--- src/rtl/serial_add_pkg.sv ---
// Shared types and constants for the bit-serial adder/subtractor.
// Optional feature macro: SERIAL_ADD_OVF_EN (signed overflow flag).
package serial_add_pkg;

    localparam int DEFAULT_WIDTH = 32;

    typedef enum logic [1:0] {
        IDLE = 2'd0,
        RUN  = 2'd1,
        DONE = 2'd2
    } state_t;

    // Bit counter must reach WIDTH-1 without wrapping.
    function automatic int cnt_width(input int width);
        return $clog2(width) + 1;
    endfunction

endpackage

--- src/rtl/serial_adder_ctrl_if.sv ---
// Request/result bundle between a requester and serial_adder_ctrl.
// Optional feature macro: SERIAL_ADD_OVF_EN (drives overflow).
interface serial_adder_ctrl_if
    import serial_add_pkg::*;
#(
    parameter int WIDTH = DEFAULT_WIDTH
);

    logic             start;
    logic             sub;
    logic [WIDTH-1:0] op_a;
    logic [WIDTH-1:0] op_b;
    logic             busy;
    logic             done;
    logic [WIDTH-1:0] result;
    logic             cout;
    logic             overflow;

    modport master (
        output start, sub, op_a, op_b,
        input  busy, done, result, cout, overflow
    );

    modport slave (
        input  start, sub, op_a, op_b,
        output busy, done, result, cout, overflow
    );

endinterface

--- src/rtl/serial_adder_ctrl_fa.sv ---
// Single-bit combinational full adder used by the serial datapath.
// Optional feature macro: SERIAL_ADD_OVF_EN (not used here).
module fa_cell (
    input  logic a,
    input  logic b,
    input  logic ci,
    output logic s,
    output logic co
);

    assign s  = a ^ b ^ ci;
    assign co = (a & b) | (a & ci) | (b & ci);

endmodule

--- src/rtl/serial_adder_ctrl.sv ---
// Bit-serial add/subtract controller, LSB first, one bit per cycle.
// Optional feature macro: SERIAL_ADD_OVF_EN (registered signed overflow).
module serial_adder_ctrl
    import serial_add_pkg::*;
#(
    parameter int WIDTH = DEFAULT_WIDTH
) (
    input logic              clk,
    input logic              rst,
    serial_adder_ctrl_if.slave bus
);

    localparam int CNT_W = cnt_width(WIDTH);
    localparam int IDX_W = CNT_W - 1;
    localparam logic [CNT_W-1:0] CNT_LAST = CNT_W'(WIDTH - 1);

    state_t           r_state;
    logic [WIDTH-1:0] r_a;
    logic [WIDTH-1:0] r_b;
    logic             r_sub;
    logic             r_carry;
    logic [CNT_W-1:0] r_cnt;
    logic [WIDTH-1:0] r_res;
    logic             r_cout;
    logic             r_busy;
    logic             r_done;

    logic [IDX_W-1:0] w_idx;
    logic             w_a_bit;
    logic             w_b_bit;
    logic             w_s;
    logic             w_co;

    // Operands stay frozen; the counter selects the current bit.
    assign w_idx   = r_cnt[IDX_W-1:0];
    assign w_a_bit = r_a[w_idx];
    assign w_b_bit = r_b[w_idx] ^ r_sub;

    fa_cell u_fa (
        .a  (w_a_bit),
        .b  (w_b_bit),
        .ci (r_carry),
        .s  (w_s),
        .co (w_co)
    );

`ifdef SERIAL_ADD_OVF_EN
    logic r_ovf;

    // Carry into MSB is the live carry during the last RUN cycle.
    always_ff @(posedge clk) begin
        if (!rst) begin
            r_ovf <= 1'b0;
        end else if (r_state == RUN && r_cnt == CNT_LAST) begin
            r_ovf <= r_carry ^ w_co;
        end
    end

    assign bus.overflow = r_ovf;
`else
    assign bus.overflow = 1'b0;
`endif

    // Control FSM plus serial datapath state and registered outputs.
    always_ff @(posedge clk) begin
        if (!rst) begin
            r_state <= IDLE;
            r_a     <= '0;
            r_b     <= '0;
            r_sub   <= 1'b0;
            r_carry <= 1'b0;
            r_cnt   <= '0;
            r_res   <= '0;
            r_cout  <= 1'b0;
            r_busy  <= 1'b0;
            r_done  <= 1'b0;
        end else begin
            r_done <= 1'b0;
            case (r_state)
                IDLE: begin
                    if (bus.start) begin
                        r_a     <= bus.op_a;
                        r_b     <= bus.op_b;
                        r_sub   <= bus.sub;
                        r_carry <= bus.sub;
                        r_cnt   <= '0;
                        r_busy  <= 1'b1;
                        r_state <= RUN;
                    end
                end
                RUN: begin
                    r_res   <= {w_s, r_res[WIDTH-1:1]};
                    r_carry <= w_co;
                    r_cnt   <= r_cnt + CNT_W'(1);
                    if (r_cnt == CNT_LAST) begin
                        r_cout  <= w_co;
                        r_done  <= 1'b1;
                        r_state <= DONE;
                    end
                end
                DONE: begin
                    r_busy  <= 1'b0;
                    r_state <= IDLE;
                end
                default: begin
                    r_busy  <= 1'b0;
                    r_state <= IDLE;
                end
            endcase
        end
    end

    assign bus.busy   = r_busy;
    assign bus.done   = r_done;
    assign bus.result = r_res;
    assign bus.cout   = r_cout;

endmodule

--- src/flat_wrapper.sv ---
// flat-port wrapper written by rule: the top's interface ports become plain ports
module serial_adder_ctrl_flat import serial_add_pkg::*;
#(
    parameter int WIDTH = DEFAULT_WIDTH
)
  (clk, rst, bus_start, bus_sub, bus_op_a, bus_op_b, bus_busy, bus_done, bus_result, bus_cout, bus_overflow);
  serial_adder_ctrl_if #(.WIDTH(WIDTH)) bus_i ();
  input logic clk;
  input logic rst;
  input wire logic [$bits(bus_i.start)-1:0] bus_start;
  input wire logic [$bits(bus_i.sub)-1:0] bus_sub;
  input wire logic [$bits(bus_i.op_a)-1:0] bus_op_a;
  input wire logic [$bits(bus_i.op_b)-1:0] bus_op_b;
  output wire logic [$bits(bus_i.busy)-1:0] bus_busy;
  output wire logic [$bits(bus_i.done)-1:0] bus_done;
  output wire logic [$bits(bus_i.result)-1:0] bus_result;
  output wire logic [$bits(bus_i.cout)-1:0] bus_cout;
  output wire logic [$bits(bus_i.overflow)-1:0] bus_overflow;
  assign bus_i.start = bus_start;
  assign bus_i.sub = bus_sub;
  assign bus_i.op_a = bus_op_a;
  assign bus_i.op_b = bus_op_b;
  assign bus_busy = bus_i.busy;
  assign bus_done = bus_i.done;
  assign bus_result = bus_i.result;
  assign bus_cout = bus_i.cout;
  assign bus_overflow = bus_i.overflow;
  serial_adder_ctrl #(.WIDTH(WIDTH)) u_core (.clk(clk), .rst(rst), .bus(bus_i));
endmodule
--- config.mk ---
export PLATFORM = ihp-sg13g2
export DESIGN_NAME = serial_adder_ctrl_flat
export DESIGN_NICKNAME = d
export VERILOG_FILES = /design/src/rtl/serial_add_pkg.sv /design/src/rtl/serial_adder_ctrl_if.sv /design/src/rtl/serial_adder_ctrl_fa.sv /design/src/rtl/serial_adder_ctrl.sv /design/src/flat_wrapper.sv
export SDC_FILE = /design/constraint.sdc
export NUM_CORES = 1
export LEC_CHECK = 0
export ABC_AREA = 1
export CAP_MARGIN = 10
export CORE_MARGIN = 20
export CORE_UTILIZATION = 35
export DETAILED_ROUTE_END_ITERATION = 10
export DONT_BUFFER_PORTS = 1
export GPL_TIMING_DRIVEN = 1
export PLACE_DENSITY = 0.51
export SETUP_SLACK_MARGIN = 0.5
export SYNTH_ARGS = -nofsm -noshare
export SYNTH_HDL_FRONTEND = slang
export SYNTH_SLANG_ARGS = --single-unit
--- constraint.sdc ---
create_clock -name clk -period 1.8 [get_ports clk]
set_input_delay 0.36 -clock clk [delete_from_list [all_inputs] [get_ports clk]]
set_output_delay 0.36 -clock clk [all_outputs]
set_load 0.1 [all_outputs]
==> summary.md <==
| Metric | Value |
|---|---|
| Vias in the first global route | approximately 4.3k |
| Maximum root-to-sink buffer count | 2 |
| Setup TNS | 0 ns |
| Fillers | 1707 |
| Final Max Tran Viols | 0 |
| Routed len/inst | 25.6 um |
| FF+latch count, synth | about 110 |
| Number of I/O port buffers | 0 |
| Number of max-cap violations | 0 |
| Total I/O pin count | 104 |
| Utilization after layout | about two fifths |
| Die Ht | between 200 and 250 um |
| PD cells | 567 nW/um2 |
| Clock sink count | between 100 and 150 |
| GR Util Metal3 | between 10% and 20% |
| ANT cells | 0 |
| Slew HR | 80.9% |
| Grt Metal4 use | less than 1% |
| Pre-antenna DRT Iters | 4 |
| Syn avg cell area | between 15 and 20 um2 |
| Gr usage total | 6.19% |
| Max-fanout violation count | 1 |
| Placed wire-length estimate | 15100 um |
| GRT busiest layer | Metal2 |
| Core area | about 27000 um2 |
| Outcome | complete, but fails checks |
| Max VDD drop | 0.00806 V |
| Hold Vio Cnt, Final | 0 |
| Routed Antenna Nets | 0 |
| Data arrival, critical path | 1.62 ns |
| Die W | 207 um |
| Critical Path Source | u_core.r_cnt[2] |
| Total number of vias | 4162 |
| Register Area | approximately 5300 um2 |
| Clock transition at the registers of the reported paths | around 0.030 ns |
| Tap cells | 0 |
| Crit Path Class | reg2reg |
| RSZ-0062 raised after global routing | yes |
| Highest clock rate | between 600 and 700 MHz |
| Yosys synthesis warning count | 1 |
| Type of origin of the critical path | register |
| Post-DR vias/cell | approximately 5.5 |
| Synth-to-Final Area Change | 15.7% |
| DR DRC count | 0 |
| Cts bufs inserted | 17 |
| CP Capture Point | u_core.bus.result[31] |
| H-Tree Depth | 4 |
| Reg-to-reg critical path endpoint | u_core.bus.result[31] |
| Sequential cell area fraction in the yosys report | about 54% |
| Die area | around 43000 um2 |
| Final setup violating endpoints | 0 |
| Commonest cells after routing, fill and taps aside | o21ai_1, a21oi_1, tiehi |
| Total routed wirelength | just under 20000 um |
| R2r worst-path depth | 12 |
| Starting density of the core | 36.1% |
| Reg2Reg Setup Slack | between 0.3 and 0.4 ns |
| Clock Latency Late Sink | approximately 0.30 ns |
| Worst-Margin Slew | around 0.48 ns |
| Metal2 usage | 14.4% |
| FP Rows | between 40 and 50 |
| TritonCTS clock tree | built |
| Layout Nets | 830 |
| Cell count after synthesis | 621 |
| Synth cell types | 25 |
| Worst Path Required | about 2.0 ns |
| Fin crit period | approximately 1.4 ns |
| Period utilisation layout | around 80% |
| Hold depth | 2 |
| Mapped cell area | 9800 um2 |
| Layout cell share with drive strength beyond 1 | under 10% |
| Initial antenna violation count | 0 |
| Commonest non-fill, non-tap cell in the layout | o21ai_1 |
| Clock Root Buffer | buf_8 |
| Worst hold path class | in2reg |
| Worst-path maximum fanout | 8 |
| Final Skew | approximately 0.007 ns |
| Placer Congestion | roughly 0.52 |
| Critical path capture point type | register |
| Failing checks | fanout limit |
| First-pass GRT wire length | just under 30000 um |
| Grt ovf | 0 |
| Worst r2r src | u_core.r_cnt[2] |
| Leak | 1040 nW |
| Combined area of the multi-input logic cells | roughly 3300 um2 |
| Largest net degree at the start of global routing | about 100 |
| Initial DRC count | ~130 |
worst min path at each step:
| stage | from | end | slack [ns] |
|---|---|---|---|
| 6_report | bus_op_a[10] | u_core.r_a[10] | 0.16 |
| 5_1_grt | bus_op_a[11] | u_core.r_a[11] | 0.13 |
| 4_1_cts | bus_op_a[22] | u_core.r_a[22] | 0.14 |
| 3_5_place_dp | u_core.r_b[15] | u_core.r_b[15] | 0.29 |
| 3_3_place_gp | u_core.r_a[0] | u_core.r_a[0] | 0.28 |
| 2_1_floorplan | u_core.r_b[15] | u_core.r_b[15] | 0.27 |
critical path, cell delays in order (launching register included):
cell      delay, ns
dfrbpq_2       0.24
buf_1          0.11
buf_4          0.12
buf_4          0.12
a21oi_1        0.07
o21ai_1        0.05
a21oi_1        0.09
o21ai_1        0.11
nand2_1        0.08
nand2_2        0.07
nand3_1        0.11
nor2b_2        0.11
nor2b_2        0.04
cells in the mapped netlist:
cell type,instances,share of area [%]
o21ai_1,123,11
a21oi_1,122,11
dfrbpq_1,109,54
inv_1,95,5.3
nand2_1,52,3.9
buf_1,28,2.1
nand3_1,28,2.6
nand2_2,14,1.6
nor2_1,12,0.89
buf_2,9,0.83
buf_16,5,2.3
buf_8,4,0.96
nor3_1,4,0.37
a21o_1,2,0.26
buf_4,2,0.30
inv_8,2,0.37
nor2b_2,2,0.26
a21oi_2,1,0.15
a22oi_1,1,0.11
nand2b_1,1,0.093
nor2_2,1,0.11
nor4_1,1,0.11
nor4_2,1,0.22
tiehi,1,0.074
tielo,1,0.074
kinds of logic (layout without fill, tap and decap cells):
family,Yosys count,count (layout),share of synthesized area [%]
AOI/OAI and AO/OA,249,249,23.2
buffers and inverters,145,179,12.1
DFF,109,109,54.5
other,2,110,0.148
and+or+nand+nor,116,116,10.1
metrics by stage:
| step | hold WS (ns) | instances | instance area, um2 | worst slack (ns) | power (mW) |
|---|---|---|---|---|---|
| after floorplan | 0.269 | 729 | 10600 | 0.577 | 4.30 |
| after global placement | 0.283 | 736 | 10400 | 0.267 | 4.40 |
| final | 0.156 | 763 | 11300 | 0.359 | 6.42 |
| after global routing | 0.132 | 763 | 11300 | 0.238 | 6.66 |
| after CTS | 0.136 | 760 | 11200 | 0.399 | 6.47 |
| after detailed placement | 0.287 | 736 | 10400 | 0.210 | 4.42 |
sequential cells by signal, indices dropped and copies added (netlist names):
name,count
u_core.r_b,32
u_core.r_state,2
u_core.bus.busy,1
u_core.bus.done,1
u_core.bus.cout,1
u_core.r_a,32
u_core.r_carry,1
u_core.bus.result,32
u_core.r_sub,1
u_core.r_cnt,6
timing repair:
item,in CTS,in global routing
setup endpoints to repair,5,13
resized for setup,20,12
hold buffers,0,0
endpoints found under the hold margin,0,0
pin swaps,5,10
setup buffers,4,3
area by class of cell:
class                      instances  share of cell area, %
sequential                       109                   47.1
multi-input combinational        365                   28.9
tie                              110                   7.04
clock buffer                      17                   6.61
timing repair buffer              62                   5.28
inverter                          97                   4.88
clock inverter                     3                  0.144
per-layer routing:
metal	vias to the layer above	wire length, um
Metal5	-	0
Metal4	0	287
Metal2	1794	9950
Metal1	2301	-
Metal3	67	9260
power by group:
part	switching (mW)	internal, mW	total, mW
registers	0.339	3.57	3.91
clock network	0.678	1.34	2.01
logic	0.321	0.178	0.500
(Power assumes the default switching activity.)
